File: src/rtl/chan_bitstream_reader_if.sv
// rtl/chan_bitstream_reader_if.sv - shared configuration flash access bus
// Purpose: groups the arbiter handshake (req/gnt) and the SPI pins of the
//          configuration flash into one bundle.
// Signals:
//   flash_req    reader -> arbiter  access request
//   flash_gnt    arbiter -> reader  access grant
//   flash_cs_n   reader -> flash    chip select, active low
//   flash_clk_en reader -> flash    SCK gate enable (SCK = ~clk when enabled)
//   flash_mosi   reader -> flash    command/address, MSB first
//   flash_miso   flash -> reader    read data
interface chan_bitstream_reader_if;
  logic flash_req;
  logic flash_gnt;
  logic flash_cs_n;
  logic flash_clk_en;
  logic flash_mosi;
  logic flash_miso;

  modport master (
    output flash_req,
    output flash_cs_n,
    output flash_clk_en,
    output flash_mosi,
    input  flash_gnt,
    input  flash_miso
  );

  modport slave (
    input  flash_req,
    input  flash_cs_n,
    input  flash_clk_en,
    input  flash_mosi,
    output flash_gnt,
    output flash_miso
  );
endinterface

File: src/rtl/chan_bitstream_reader.sv
// rtl/chan_bitstream_reader.sv - SPI flash read engine for the channel bitstream
// Purpose: arbitrates for the configuration flash, sends a READ command with
//          a 24-bit address and streams BIT_COUNT data bits to the channel
//          programming sequencer, one bit per clk.
// Ports:
//   clk                    system clock
//   reset                  synchronous, active high
//   prog_chan_in_progress  session active; dropping it aborts a read
//   store_flash_command    strobe: reload the command shift register
//   read_bitstream         level: start/continue the read
//   bitstream              registered serial data (1 outside the data phase)
//   end_bitstream          high while the last data bit is on bitstream
//   flash                  flash bus (req/gnt + SPI pins), master side
module chan_bitstream_reader #(
  parameter logic [23:0] START_ADDR = 24'hCE0000,
  parameter logic [7:0]  READ_CMD   = 8'h03,
  parameter logic [31:0] BIT_COUNT  = 32'd9730592
) (
  input  logic                          clk,
  input  logic                          reset,
  input  logic                          prog_chan_in_progress,
  input  logic                          store_flash_command,
  input  logic                          read_bitstream,
  output logic                          bitstream,
  output logic                          end_bitstream,
  chan_bitstream_reader_if.master       flash
);

  localparam logic [31:0] CMD_WORD = {READ_CMD, START_ADDR};
  localparam logic [31:0] LAST_BIT = BIT_COUNT - 32'd1;

  typedef enum logic [2:0] {
    ST_IDLE,
    ST_ARMED,
    ST_WAIT_GNT,
    ST_CMD,
    ST_DATA,
    ST_HOLD
  } state_t;

  state_t      state_q, state_d;
  logic [31:0] cmd_sr_q, cmd_sr_d;
  logic [31:0] cnt_q, cnt_d;
  logic        bitstream_q, bitstream_d;
  logic        end_bitstream_q, end_bitstream_d;
  logic        flash_req_q, flash_req_d;
  logic        flash_cs_n_q, flash_cs_n_d;
  logic        flash_clk_en_q, flash_clk_en_d;
  logic        flash_mosi_q, flash_mosi_d;

  always_ff @(posedge clk) begin
    if (reset) begin
      state_q         <= ST_IDLE;
      cmd_sr_q        <= CMD_WORD;
      cnt_q           <= 32'd0;
      bitstream_q     <= 1'b1;
      end_bitstream_q <= 1'b0;
      flash_req_q     <= 1'b0;
      flash_cs_n_q    <= 1'b1;
      flash_clk_en_q  <= 1'b0;
      flash_mosi_q    <= 1'b1;
    end else begin
      state_q         <= state_d;
      cmd_sr_q        <= cmd_sr_d;
      cnt_q           <= cnt_d;
      bitstream_q     <= bitstream_d;
      end_bitstream_q <= end_bitstream_d;
      flash_req_q     <= flash_req_d;
      flash_cs_n_q    <= flash_cs_n_d;
      flash_clk_en_q  <= flash_clk_en_d;
      flash_mosi_q    <= flash_mosi_d;
    end
  end

  always_comb begin
    state_d         = state_q;
    cmd_sr_d        = cmd_sr_q;
    cnt_d           = cnt_q;
    bitstream_d     = 1'b1;
    end_bitstream_d = 1'b0;
    flash_cs_n_d    = flash_cs_n_q;
    flash_clk_en_d  = flash_clk_en_q;
    flash_mosi_d    = flash_mosi_q;

    case (state_q)
      ST_IDLE: begin
        if (store_flash_command) begin
          cmd_sr_d = CMD_WORD;
          state_d  = ST_ARMED;
        end else if (read_bitstream) begin
          state_d = ST_ARMED;
        end
      end

      ST_ARMED: begin
        if (read_bitstream) begin
          state_d = ST_WAIT_GNT;
        end
      end

      ST_WAIT_GNT: begin
        if (flash.flash_gnt) begin
          state_d        = ST_CMD;
          cnt_d          = 32'd0;
          flash_cs_n_d   = 1'b0;
          flash_clk_en_d = 1'b1;
          flash_mosi_d   = cmd_sr_q[31];
        end
      end

      ST_CMD: begin
        // Rotate rather than shift: after the 32 command cycles the register
        // holds the stored command again, so a later read without a fresh
        // store resends the same command.
        cmd_sr_d = {cmd_sr_q[30:0], cmd_sr_q[31]};
        if (cnt_q == 32'd31) begin
          state_d      = ST_DATA;
          cnt_d        = 32'd0;
          flash_mosi_d = 1'b1;
        end else begin
          cnt_d        = cnt_q + 32'd1;
          flash_mosi_d = cmd_sr_q[30];
        end
      end

      ST_DATA: begin
        if (end_bitstream_q) begin
          // Last bit already delivered: release the flash one edge later.
          state_d        = ST_HOLD;
          flash_cs_n_d   = 1'b1;
          flash_clk_en_d = 1'b0;
        end else begin
          bitstream_d = flash.flash_miso;
          cnt_d       = cnt_q + 32'd1;
          if (cnt_q == LAST_BIT) begin
            end_bitstream_d = 1'b1;
          end
        end
      end

      ST_HOLD: begin
        // A held read_bitstream must not start another read.
        if (store_flash_command) begin
          cmd_sr_d = CMD_WORD;
          state_d  = ST_ARMED;
        end else if (!read_bitstream) begin
          state_d = ST_IDLE;
        end
      end

      default: begin
        state_d = ST_IDLE;
      end
    endcase

    if (!prog_chan_in_progress &&
        (state_q == ST_WAIT_GNT || state_q == ST_CMD || state_q == ST_DATA)) begin
      state_d         = ST_IDLE;
      bitstream_d     = 1'b1;
      end_bitstream_d = 1'b0;
      flash_cs_n_d    = 1'b1;
      flash_clk_en_d  = 1'b0;
      flash_mosi_d    = 1'b1;
    end

    flash_req_d = prog_chan_in_progress && (state_d != ST_IDLE);
  end

  assign bitstream          = bitstream_q;
  assign end_bitstream      = end_bitstream_q;
  assign flash.flash_req    = flash_req_q;
  assign flash.flash_cs_n   = flash_cs_n_q;
  assign flash.flash_clk_en = flash_clk_en_q;
  assign flash.flash_mosi   = flash_mosi_q;

endmodule
File: src/flat_wrapper.sv
// flat-port wrapper written by rule: the top's interface ports become plain ports
module chan_bitstream_reader_flat 
#(
  parameter logic [23:0] START_ADDR = 24'hCE0000,
  parameter logic [7:0]  READ_CMD   = 8'h03,
  parameter logic [31:0] BIT_COUNT  = 32'd9730592
)
  (clk, reset, prog_chan_in_progress, store_flash_command, read_bitstream, bitstream, end_bitstream, flash_flash_req, flash_flash_cs_n, flash_flash_clk_en, flash_flash_mosi, flash_flash_gnt, flash_flash_miso);
  chan_bitstream_reader_if flash_i ();
  input  logic clk;
  input  logic reset;
  input  logic prog_chan_in_progress;
  input  logic store_flash_command;
  input  logic read_bitstream;
  output logic bitstream;
  output logic end_bitstream;
  output wire logic [$bits(flash_i.flash_req)-1:0] flash_flash_req;
  output wire logic [$bits(flash_i.flash_cs_n)-1:0] flash_flash_cs_n;
  output wire logic [$bits(flash_i.flash_clk_en)-1:0] flash_flash_clk_en;
  output wire logic [$bits(flash_i.flash_mosi)-1:0] flash_flash_mosi;
  input wire logic [$bits(flash_i.flash_gnt)-1:0] flash_flash_gnt;
  input wire logic [$bits(flash_i.flash_miso)-1:0] flash_flash_miso;
  assign flash_flash_req = flash_i.flash_req;
  assign flash_flash_cs_n = flash_i.flash_cs_n;
  assign flash_flash_clk_en = flash_i.flash_clk_en;
  assign flash_flash_mosi = flash_i.flash_mosi;
  assign flash_i.flash_gnt = flash_flash_gnt;
  assign flash_i.flash_miso = flash_flash_miso;
  chan_bitstream_reader #(.START_ADDR(START_ADDR), .READ_CMD(READ_CMD), .BIT_COUNT(BIT_COUNT)) u_core (.clk(clk), .reset(reset), .prog_chan_in_progress(prog_chan_in_progress), .store_flash_command(store_flash_command), .read_bitstream(read_bitstream), .bitstream(bitstream), .end_bitstream(end_bitstream), .flash(flash_i));
endmodule
File: config.mk
export PLATFORM = asap7
export DESIGN_NAME = chan_bitstream_reader_flat
export DESIGN_NICKNAME = d
export VERILOG_FILES = /design/src/rtl/chan_bitstream_reader_if.sv /design/src/rtl/chan_bitstream_reader.sv /design/src/flat_wrapper.sv
export SDC_FILE = /design/constraint.sdc
export NUM_CORES = 1
export LEC_CHECK = 0
export ABC_AREA = 1
export ABC_CLOCK_PERIOD_IN_PS = 710
export BUFFER_PORTS_ARGS = -buffer_cell BUFx2_ASAP7_75t_R
export CORE_ASPECT_RATIO = 0.8
export CORE_MARGIN = 1.5
export CORE_UTILIZATION = 35
export CORNER = TC
export DETAILED_ROUTE_END_ITERATION = 12
export GPL_TIMING_DRIVEN = 0
export SLEW_MARGIN = 20
export SYNTH_ARGS = -nofsm -noshare
export SYNTH_HDL_FRONTEND = slang
export SYNTH_SLANG_ARGS = --single-unit
File: constraint.sdc
# times in ps, capacitances in fF
create_clock -name clk -period 710 [get_ports clk]
set_input_delay 35.5 -clock clk [delete_from_list [all_inputs] [get_ports clk]]
set_output_delay 35.5 -clock clk [all_outputs]
set_load 2 [all_outputs]
File: asap7_excerpts/config.mk
# From asap7/config.mk (excerpt)
# A value set with ?= is a default, which the design's own settings replace.
export DONT_USE_CELLS          = *x1p*_ASAP7* *xp*_ASAP7*
export DONT_USE_CELLS          += SDF* ICG*
export PLACE_DENSITY ?= 0.60
export MIN_ROUTING_LAYER       ?= M2
export MIN_CLK_ROUTING_LAYER   ?= M4
export MAX_ROUTING_LAYER       ?= M7
File: asap7_excerpts/tech.lef
# From asap7/lef/asap7_tech_1x_201209.lef (excerpt)
LAYER M2
  TYPE ROUTING ;
  DIRECTION HORIZONTAL ;
  WIDTH 0.018 ;
  PITCH 0.045 0.036 ;
END M2
LAYER M3
  TYPE ROUTING ;
  DIRECTION VERTICAL ;
  PITCH 0.036 ;
  WIDTH 0.018 ;
END M3
LAYER M4
  TYPE ROUTING ;
  DIRECTION HORIZONTAL ;
  PITCH 0.048 ;
  WIDTH 0.024 ;
END M4
LAYER M5
  TYPE ROUTING ;
  DIRECTION VERTICAL ;
  PITCH 0.048 ;
  WIDTH 0.024 ;
END M5
LAYER M6
  TYPE ROUTING ;
  DIRECTION HORIZONTAL ;
  PITCH 0.064 ;
  WIDTH 0.032 ;
END M6
LAYER M7
  TYPE ROUTING ;
  DIRECTION VERTICAL ;
  PITCH 0.064 ;
  WIDTH 0.032 ;
  TYPE ROUTING ;
  DIRECTION VERTICAL ;
END M7
# From asap7/lef/asap7sc7p5t_28_R_1x_220121a.lef (excerpt)
SITE asap7sc7p5t
  CLASS CORE ;
  SIZE 0.054 BY 0.270 ;
END asap7sc7p5t
File: asap7_excerpts/setRC.tcl
# From asap7/setRC.tcl (excerpt)
# kohm/um and fF/um, for estimates until the routed wires are extracted.
set_layer_rc -layer M2 -resistance 4.62311E-02 -capacitance 1.84542E-01
set_layer_rc -layer M3 -resistance 3.63251E-02 -capacitance 1.53955E-01
set_layer_rc -layer M4 -resistance 2.03083E-02 -capacitance 1.89434E-01
set_layer_rc -layer M5 -resistance 1.93005E-02 -capacitance 1.71593E-01
set_layer_rc -layer M6 -resistance 1.18619E-02 -capacitance 1.76146E-01
set_layer_rc -layer M7 -resistance 1.25311E-02 -capacitance 1.47030E-01
set_wire_rc -signal -resistance 3.23151E-02 -capacitance 1.73323E-01
set_wire_rc -clock -resistance 5.13971E-02 -capacitance 1.44549E-01
File: asap7_excerpts/cells.lib
/* An excerpt, not the whole library; the values are those that the flow read. Cells: for some kinds
   of gate, the type with the most total area after synthesis. Some cells of the worst setup path
   after layout are included. Delay tables are given for some arcs of that path, cut to the rows and
   columns near its slews and loads. Further tables are examples, with their first few index points
   only. Units and nominal conditions, the same in each file, are given once. Other cells,
   attributes and tables are omitted. */
/* asap7/lib/NLDM/asap7sc7p5t_AO_RVT_TT_nldm_211120.lib.gz */
library (asap7sc7p5t_AO_RVT_TT_nldm_211120) {
  delay_model : table_lookup;
  capacitive_load_unit (1,ff);
  leakage_power_unit : "1pW";
  time_unit : "1ps";
  voltage_unit : "1V";
  nom_temperature : 25;
  nom_voltage : 0.7;
  operating_conditions (PVT_0P7V_25C) {
    process : 1;
    temperature : 25;
    voltage : 0.7;
  }
  lu_table_template (delay_template_7x7_x1) {
    variable_1 : input_net_transition;
    variable_2 : total_output_net_capacitance;
  }
  cell (AOI21x1_ASAP7_75t_R) {
    area : 0.11664;
    pin (Y) {
      direction : output;
      function : "(!A1 * !B) + (!A2 * !B)";
      timing () {
        related_pin : "A2";
        timing_sense : negative_unate;
        timing_type : combinational;
        cell_rise (delay_template_7x7_x1) {
          index_1 ("5, 10, 20");
          index_2 ("2.88, 5.76");
          values ( \
            "18.6841, 29.846", \
            "20.0967, 31.2791", \
            "22.8172, 33.9947" \
          );
        }
      }
    }
    pin (A1) {
      direction : input;
      capacitance : 1.11252;
    }
    pin (A2) {
      direction : input;
      capacitance : 0.963289;
    }
    pin (B) {
      direction : input;
      capacitance : 1.13437;
    }
  }
}
/* asap7/lib/NLDM/asap7sc7p5t_INVBUF_RVT_TT_nldm_220122.lib.gz */
library (asap7sc7p5t_INVBUF_RVT_TT_nldm_211120) {
  cell (INVx1_ASAP7_75t_R) {
    area : 0.04374;
    leakage_power () {
      value : 51.1588;
    }
    pin (Y) {
      direction : output;
      function : "!A";
    }
    pin (A) {
      direction : input;
      capacitance : 0.619928;
    }
  }
}
/* asap7/lib/NLDM/asap7sc7p5t_OA_RVT_TT_nldm_211120.lib.gz */
library (asap7sc7p5t_OA_RVT_TT_nldm_211120) {
  cell (OA22x2_ASAP7_75t_R) {
    area : 0.1458;
    leakage_power () {
      value : 190.833;
    }
    pin (Y) {
      direction : output;
      function : "(A1 * B1) + (A1 * B2) + (A2 * B1) + (A2 * B2)";
    }
    pin (A1) {
      direction : input;
      capacitance : 0.547235;
    }
    pin (A2) {
      direction : input;
      capacitance : 0.585863;
    }
    pin (B1) {
      direction : input;
      capacitance : 0.500152;
    }
    pin (B2) {
      direction : input;
      capacitance : 0.554659;
    }
  }
}
/* asap7/lib/NLDM/asap7sc7p5t_SEQ_RVT_TT_nldm_220123.lib */
library (asap7sc7p5t_SEQ_RVT_TT_nldm_220123) {
  lu_table_template (delay_template_7x7) {
    variable_1 : input_net_transition;
    variable_2 : total_output_net_capacitance;
  }
  power_lut_template (passive_power_template_7x1) {
    variable_1 : input_transition_time;
  }
  cell (DFFHQNx1_ASAP7_75t_R) {
    area : 0.2916;
    leakage_power () {
      value : 229.737;
    }
    pin (QN) {
      direction : output;
      function : "IQN";
      timing () {
        related_pin : "CLK";
        timing_sense : non_unate;
        timing_type : rising_edge;
        cell_fall (delay_template_7x7) {
          index_1 ("20, 40");
          index_2 ("2.88, 5.76, 11.52, 23.04");
          values ( \
            "63.9543, 76.3841, 97.0178, 135.181", \
            "69.5821, 82.014, 102.663, 140.816" \
          );
        }
      }
    }
    pin (CLK) {
      direction : input;
      capacitance : 0.474736;
      internal_power () {
        when : "(!D * !QN)";
        fall_power (passive_power_template_7x1) {
          index_1 ("5, 10");
          values ( \
            "0.573837, 0.570405" \
          );
        }
      }
    }
    pin (D) {
      direction : input;
      capacitance : 0.558822;
    }
    ff (IQN,IQNN) {
      clocked_on : "CLK";
      next_state : "!D";
    }
  }
}
/* asap7/lib/NLDM/asap7sc7p5t_SIMPLE_RVT_TT_nldm_211120.lib.gz */
library (asap7sc7p5t_SIMPLE_RVT_TT_nldm_211120) {
  lu_table_template (delay_template_7x7_x1) {
    variable_1 : input_net_transition;
    variable_2 : total_output_net_capacitance;
  }
  cell (AND2x2_ASAP7_75t_R) {
    area : 0.08748;
    pin (Y) {
      direction : output;
      function : "(A * B)";
      timing () {
        related_pin : "B";
        timing_sense : positive_unate;
        timing_type : combinational;
        cell_fall (delay_template_7x7_x1) {
          index_1 ("10, 20, 40");
          index_2 ("1.44, 2.88, 5.76");
          values ( \
            "20.6979, 23.8095, 29.1045", \
            "24.3725, 27.4639, 32.7735", \
            "30.8326, 34.0313, 39.3245" \
          );
        }
      }
    }
    pin (A) {
      direction : input;
      capacitance : 0.483326;
    }
    pin (B) {
      direction : input;
      capacitance : 0.526322;
    }
  }
  cell (NAND2x1_ASAP7_75t_R) {
    area : 0.08748;
    leakage_power () {
      value : 91.2355;
    }
    pin (Y) {
      direction : output;
      function : "(!A) + (!B)";
    }
    pin (A) {
      direction : input;
      capacitance : 0.990183;
    }
    pin (B) {
      direction : input;
      capacitance : 0.990331;
    }
  }
  cell (NAND2x2_ASAP7_75t_R) {
    area : 0.1458;
    pin (Y) {
      direction : output;
      function : "(!A) + (!B)";
      timing () {
        related_pin : "B";
        timing_sense : negative_unate;
        timing_type : combinational;
        cell_rise (delay_template_7x7_x1) {
          index_1 ("20, 40, 80");
          index_2 ("5.76, 11.52, 23.04");
          values ( \
            "22.8014, 34.3481, 57.3793", \
            "30.0821, 42.0118, 64.8345", \
            "40.9095, 56.0028, 79.8764" \
          );
        }
      }
    }
    pin (A) {
      direction : input;
      capacitance : 1.92205;
    }
    pin (B) {
      direction : input;
      capacitance : 2.03952;
    }
  }
  cell (NOR2x1_ASAP7_75t_R) {
    area : 0.08748;
    leakage_power () {
      value : 82.0628;
    }
    pin (Y) {
      direction : output;
      function : "(!A * !B)";
    }
    pin (A) {
      direction : input;
      capacitance : 1.00136;
    }
    pin (B) {
      direction : input;
      capacitance : 1.01718;
    }
  }
  cell (NOR2x2_ASAP7_75t_R) {
    area : 0.1458;
    pin (Y) {
      direction : output;
      function : "(!A * !B)";
      timing () {
        related_pin : "A";
        timing_sense : negative_unate;
        timing_type : combinational;
        cell_rise (delay_template_7x7_x1) {
          index_1 ("5, 10, 20");
          index_2 ("1.44, 2.88, 5.76");
          values ( \
            "9.42473, 12.3153, 18.0024", \
            "10.9319, 13.8412, 19.5567", \
            "13.3093, 16.5588, 22.3175" \
          );
        }
      }
    }
    pin (A) {
      direction : input;
      capacitance : 1.93079;
    }
    pin (B) {
      direction : input;
      capacitance : 2.05083;
    }
  }
}
Yosys cells after proc, flatten, opt, wreduce, memory -nomap -nowiden
Cells that the tools add are included.
{"block": "classes", "reduce_logical": 18, "eq_ne": 11, "n_mux": 26, "bitwise_logic": 1, "add_sub_neg": 1}
{"operator": "two-way mux 32 bit", "count": 4}
{"operator": "one-hot mux 32 bit (3 select lines)", "count": 1}
{"operator": "one-hot mux 32 bit (2 select lines)", "count": 1}
{"operator": "adder 32 x 1 -> 32 bit, second input constant", "count": 1}
{"operator": "equality test 32 x 24 -> 1 bit, second input constant", "count": 1}
{"operator": "equality test 32 x 5 -> 1 bit, second input constant", "count": 1}
{"operator": "two-way mux 3 bit", "count": 9}
{"operator": "one-hot mux 3 bit (6 select lines)", "count": 1}
{"operator": "two-way mux 1 bit", "count": 7}
{"operator": "equality test 3 x 2 -> 1 bit, second input constant", "count": 2}
{"operator": "equality test 3 bit, second input constant", "count": 2}
{"operator": "one-hot mux 1 bit (2 select lines)", "count": 3}
{"operator": "AND reduction 3 bit", "count": 2}
{"operator": "nonzero test 2 bit", "count": 3}
{"operator": "nonzero test 3 bit", "count": 2}
{"operator": "!= test 2 x 1 -> 1 bit, second input constant", "count": 2}
{"operator": "!= test 2 bit, second input constant", "count": 2}
{"operator": "AND reduction 2 bit", "count": 2}
{"operator": "OR reduction 2 bit", "count": 2}
{"operator": "OR reduction 4 bit", "count": 1}
{"operator": "equality test 3 x 1 -> 1 bit, second input constant", "count": 1}
{"operator": "zero test 3 bit", "count": 1}
{"operator": "logical AND 1 bit", "count": 2}
{"operator": "logical OR 1 bit", "count": 2}
{"operator": "other kinds (2)", "count": 2}
{"block": "totals", "regBits": 73, "out_inout_bits": 6, "inputBits": 7, "word_cells": 66}

Longest topological paths before layout
{"block": "depth", "depth_word": 7, "depth_mapped": 11, "depth_no_buf": 10}

Worst setup path after synthesis
OpenSTA, ideal clock, no wires.
{"block": "synth_timing", "kind": "register to register", "from": "reg u_core.state_q[1]", "to": "reg u_core.cnt_q[30]", "slack_ps": 405.8, "setup_ps": 20.2, "path_buffers": 0, "t_required_ps": 689.8, "t_arrival_ps": 284.0, "synth_period_minus_slack_ps": 304.2, "path_stages_with_launch": 11, "path_cell_list": "DFFHQNx1 NAND2x2 INVx2 AOI21x1 NOR2x2 NAND2x2 NOR2x2 NAND2x2 NOR2x1 AND2x2 NOR2x2"}
{"block": "synth_via", "elab_chain_len": 3, "word_cells_on_any_way": 8, "cone_classes": "eq/ne: 5; mux: 1; reduce/logical: 2"}
{"element": "start, declared", "line_no": "chan_bitstream_reader.sv:41", "text": "state_t state_q, state_d;"}
{"element": "start signal, assigned", "line_no": "chan_bitstream_reader.sv:63", "text": "state_q <= state_d;"}
{"element": "equality test 3 bit / equality test 3 x 2 -> 1 bit (equally long branches)", "line_no": "chan_bitstream_reader.sv:85", "text": "case (state_q)"}
{"element": "!= test 2 bit (no line) / nonzero test 3 bit (equally long branches)"}
{"element": "AND reduction 3 bit (no line)"}
{"element": "end signal, assigned", "line_no": "chan_bitstream_reader.sv:65", "text": "cnt_q <= cnt_d;"}
{"element": "end, declared", "line_no": "chan_bitstream_reader.sv:43", "text": "logic [31:0] cnt_q, cnt_d;"}
Several ways; a longest one is shown, not always the timed one.
A chain may end at the register's enable or synchronous reset.

Worst setup path in the final report
Same ends and word-level chain as after synthesis.

Use of the excerpt's cells after synthesis
{"cell": "DFFHQNx1", "count": 73, "total_area_um2": 21.287}
{"cell": "NOR2x1", "count": 70, "total_area_um2": 6.124}
{"cell": "NAND2x1", "count": 65, "total_area_um2": 5.686}
{"cell": "OA22x2", "count": 21, "total_area_um2": 3.062}
{"cell": "INVx1", "count": 62, "total_area_um2": 2.712}
{"cell": "NOR2x2", "count": 12, "total_area_um2": 1.750}
{"cell": "AOI21x1", "count": 14, "total_area_um2": 1.633}
{"cell": "AND2x2", "count": 14, "total_area_um2": 1.225}
{"cell": "NAND2x2", "count": 6, "total_area_um2": 0.875}
{"cell": "types not in the excerpt (26)", "count": 133, "total_area_um2": 15.061}
{"cell": "total", "count": 470, "total_area_um2": 59.414}

Slew, load and delay along the final worst setup path
With extracted wires. A load is pins plus wire; the timer also models wire resistance, so a delay can differ from the table's value at that load.
{"block": "layout_path_start", "kind": "register to register", "launch_clock_arrival_ps": 64.6}
{"cell": "DFFHQNx1", "arc": "CLK->QN", "edges": "rise->fall", "wire_delay_in_ps": 0.0, "in_slew_ps": 25.9, "fanout": 4, "load_cap_fF": 5.86, "cell_delay_ps": 78.2}
{"cell": "NAND2x2", "arc": "A->Y", "edges": "fall->rise", "wire_delay_in_ps": 0.4, "in_slew_ps": 55.2, "fanout": 3, "load_cap_fF": 3.83, "cell_delay_ps": 31.3}
{"cell": "INVx2", "arc": "A->Y", "edges": "rise->fall", "wire_delay_in_ps": 0.3, "in_slew_ps": 33.6, "fanout": 2, "load_cap_fF": 2.05, "cell_delay_ps": 13.4}
{"cell": "AOI21x1", "arc": "A2->Y", "edges": "fall->rise", "wire_delay_in_ps": 0.1, "in_slew_ps": 15.0, "fanout": 2, "load_cap_fF": 4.52, "cell_delay_ps": 27.6}
{"cell": "NOR2x2", "arc": "A->Y", "edges": "rise->fall", "wire_delay_in_ps": 0.4, "in_slew_ps": 48.1, "fanout": 2, "load_cap_fF": 2.74, "cell_delay_ps": 23.0}
{"cell": "NAND2x2", "arc": "B->Y", "edges": "fall->rise", "wire_delay_in_ps": 0.2, "in_slew_ps": 23.0, "fanout": 10, "load_cap_fF": 15.76, "cell_delay_ps": 41.6}
{"cell": "NOR2x2", "arc": "B->Y", "edges": "rise->fall", "wire_delay_in_ps": 5.2, "in_slew_ps": 84.0, "fanout": 1, "load_cap_fF": 1.93, "cell_delay_ps": 22.7}
{"cell": "NAND2x2", "arc": "A->Y", "edges": "fall->rise", "wire_delay_in_ps": 0.2, "in_slew_ps": 24.3, "fanout": 2, "load_cap_fF": 2.37, "cell_delay_ps": 18.9}
{"cell": "NOR2x1", "arc": "B->Y", "edges": "rise->fall", "wire_delay_in_ps": 0.2, "in_slew_ps": 21.3, "fanout": 2, "load_cap_fF": 1.65, "cell_delay_ps": 15.8}
{"cell": "AND2x2", "arc": "B->Y", "edges": "fall->fall", "wire_delay_in_ps": 0.1, "in_slew_ps": 16.9, "fanout": 1, "load_cap_fF": 1.97, "cell_delay_ps": 24.3}
{"cell": "NOR2x2", "arc": "A->Y", "edges": "fall->rise", "wire_delay_in_ps": 0.1, "in_slew_ps": 12.0, "fanout": 1, "load_cap_fF": 0.59, "cell_delay_ps": 9.6}
{"block": "layout_path_end", "t_arrival_ps": 378.3, "t_required_ps": 763.2, "slack_ps": 384.9}

==> flow_summary.json <==
{
  "fp.dieArea_sq_um": 257,
  "rsz0062_at_grt": "no",
  "start_util": 0.361,
  "tns_ps": 0,
  "r2r_cells": 10,
  "yosysMostFrequentCell": "DFFHQNx1",
  "cts.sinks": 73,
  "portBuffers": 12,
  "diodes": 0,
  "final_nets": 502,
  "gp_congestion": 0.556,
  "dieWidth_microns": 17.6,
  "grt_pass1_vias": 3488,
  "die_h_microns": 14.7,
  "synth_ff_type": "DFFHQNx1",
  "cts-root-buf": "BUFx4",
  "crit_chain": "NAND2x2 > INVx2 > AOI21x1 > NOR2x2 > NAND2x2 > NOR2x2 > NAND2x2 > NOR2x1 > AND2x2 > NOR2x2",
  "endpoint_kind": "register",
  "syn2layout_area_growth_pct": 9.55,
  "vias_per_cell": 6.33,
  "timing.rr.end": "u_core.cnt_q[30]",
  "synthTopCellsByArea": "DFFHQNx1 36%, NOR2x1 10%, NAND2x1 9.6%",
  "placed_cell_area_sq_um": 62.7,
  "synth_seq_cells": 73,
  "reg2reg_from": "u_core.state_q[1]",
  "dr_total_vias": 3695,
  "skew_ps": 4.33,
  "clockBufferDepth": 2,
  "clkTransAtPathRegs_ps": 26,
  "min_to": "u_core.flash.flash_req",
  "drv_cap": 0,
  "rows": 42,
  "numCtsBuffers": 9,
  "drc_errors": 0,
  "finalCritPeriodShare": 0.458,
  "ys_top_cells_by_count": "73 x DFFHQNx1, 70 x NOR2x1, 65 x NAND2x1, 62 x INVx1, 28 x AND3x1",
  "synthCells": 470,
  "cp_slowest_cell": "DFFHQNx1",
  "crit_arrival_ps": 378,
  "grt_util_all_layers": 0.0495,
  "fin_worst_hold_slack_ps": 8.28,
  "powerDensity_nw_per_um2": 3830,
  "yosysUniqueCellTypes": 35,
  "synth_warnings": 1,
  "async_flop_share": 0,
  "drive_above_1_share": 0.234,
  "p_leak_nw": 55.4,
  "first_iter_violations": 48,
  "relSlewSlack": 0.730,
  "vdd_drop_max_uv": 1840,
  "cp.required_ps": 763,
  "grt_max_degree": 15,
  "yosysTopAreaCell": "DFFHQNx1",
  "max_stage_delay_ps": 78,
  "drt-total-wl_microns": 995,
  "status": "finished, final reports clean",
  "hpwl_microns": 766,
  "fin_area_sq_um": 65.1,
  "setup_slack_ps": 385,
  "grt_pass1_wl_microns": 1640,
  "cts.repair.resized": 0,
  "final_hold_viol_count": 0,
  "avgSynthCellArea_sq_um": 0.126,
  "rrSetupSlack_ps": 385,
  "cp-start-kind": "register",
  "crit_fanout": 10,
  "ant_nets": 0,
  "yosysTopAreaCellShare": 0.358,
  "grt-ovfl-total": 0,
  "syn_area_sq_um": 59.4,
  "max_freq_mhz": 3080,
  "cts_tree": "done",
  "wl_per_cell_microns": 1.70,
  "cts_max_level": 3,
  "finalSetupViolCount": 0,
  "io_pins": 13,
  "hp-start": "prog_chan_in_progress",
  "pre_cts_ws_ps": 385,
  "worstHoldPathCells": 4,
  "hold_path_class": "input pin to register",
  "syn_nets": 477,
  "criticalPathCategory": "register to register",
  "period_minus_slack_ps": 325,
  "seq_area_frac_synth": 0.358,
  "drt_pass1_iterations": 4,
  "core_sq_um": 165,
  "tightest_slew_ps": 86.2,
  "clkLatencyLatePin_ps": 66,
  "slew_viol_final": 0
}
## kinds of logic after synthesis
| group | Yosys count | share of synthesized area |
|---|---|---|
| simple gates | 236 | 0.398 |
| buf+inv | 79 | 0.0741 |
| compound gates | 76 | 0.153 |
| flops | 73 | 0.358 |
| xor+xnor | 6 | 0.0164 |
## layer usage
| layer | wire [microns] | GRT usage | vias to the layer above | share of wire |
|---|---|---|---|---|
| M7 | 0 | 0 | - | 0 |
| M6 | 0 | 0 | 0 | 0 |
| M5 | 25 | 0.0181 | 0 | 0.025 |
| M4 | 51 | 0.0116 | 20 | 0.051 |
| M3 | 435 | 0.0862 | 97 | 0.44 |
| M2 | 483 | 0.127 | 2017 | 0.49 |
| M1 | - | - | 1561 | - |
## state kept, by name, indices dropped and copies added (netlist names)
signal and flops:
u_core.cmd_sr_q 32, u_core.cnt_q 32, u_core.state_q 3, u_core.bitstream 1
u_core.end_bitstream 1, u_core.flash.flash_clk_en 1, u_core.flash.flash_cs_n 1, u_core.flash.flash_mosi 1
u_core.flash.flash_req 1
## through the flow
| stage | cells | power, mW | utilization |
|---|---|---|---|
| after detailed placement | 566 | 0.161 | 0.381 |
| after global placement | 566 | 0.160 | 0.381 |
| after global routing | 584 | 0.256 | 0.395 |
| after floorplan | 470 | 0.156 | - |
| final | 584 | 0.249 | 0.395 |
| after CTS | 584 | 0.251 | 0.395 |
## repair_timing
action                    in CTS  in global routing
hold buffers                   2                  0
hold endpoints to repair       2                  0
setup buffers                  0                  0
## layout make-up
cell class	instances	area [sq um]
Inverter	66	3.03
Sequential cell	73	21.3
Timing Repair Buffer	14	1.02
Clock inverter	5	0.729
Fill cell	823	99.6
Tap cell	84	2.45
Multi-Input combinational cell	318	33.7
Clock buffer	11	1.47
Buffer	13	1.37
## where the power goes
part / internal [mW] / total (mW) / switching (mW)
Sequential: 0.123 / 0.125 / 0.00159
Combinational: 0.00977 / 0.0303 / 0.0205
Clock: 0.0438 / 0.0938 / 0.0500
Total: 0.177 / 0.249 / 0.0721
## worst max-delay path by stage
stage,end,cells past startpoint,slack [ps],start
floorplan,u_core.cnt_q[30],10,406,u_core.state_q[1]
global placement,u_core.cnt_q[30],10,386,u_core.state_q[1]
detailed placement,u_core.cnt_q[30],10,385,u_core.state_q[1]
CTS,u_core.cnt_q[30],10,385,u_core.state_q[1]
global route,u_core.cnt_q[30],10,373,u_core.state_q[1]
finish,u_core.cnt_q[30],10,385,u_core.state_q[1]
## critical path: cells and delay by family (launching register included)
kind | cells | cell delay, ps
AOI/OAI and AO/OA | 1 | 28
buffers and inverters | 1 | 13
DFF | 1 | 78
and+or+nand+nor | 8 | 187
## layout by cell type, fill, tap and decap left out, types with 5 or more instances in the layout
cell type | synthesis | final
AND2x2 | 14 | 14
AND3x1 | 28 | 28
AND4x1 | 5 | 5
AO21x1 | 17 | 17
AOI21x1 | 14 | 14
BUFx2 | 8 | 22
BUFx4 | 0 | 9
DFFHQNx1 | 73 | 73
INVx1 | 62 | 62
NAND2x1 | 65 | 65
NAND2x2 | 6 | 6
NAND3x1 | 9 | 9
NOR2x1 | 70 | 70
NOR2x2 | 12 | 12
NOR3x1 | 9 | 9
OA21x2 | 5 | 5
OA22x2 | 21 | 21
OAI21x1 | 12 | 12
OR3x1 | 7 | 7
XOR2x2 | 5 | 5
(Power assumes the default switching activity.)
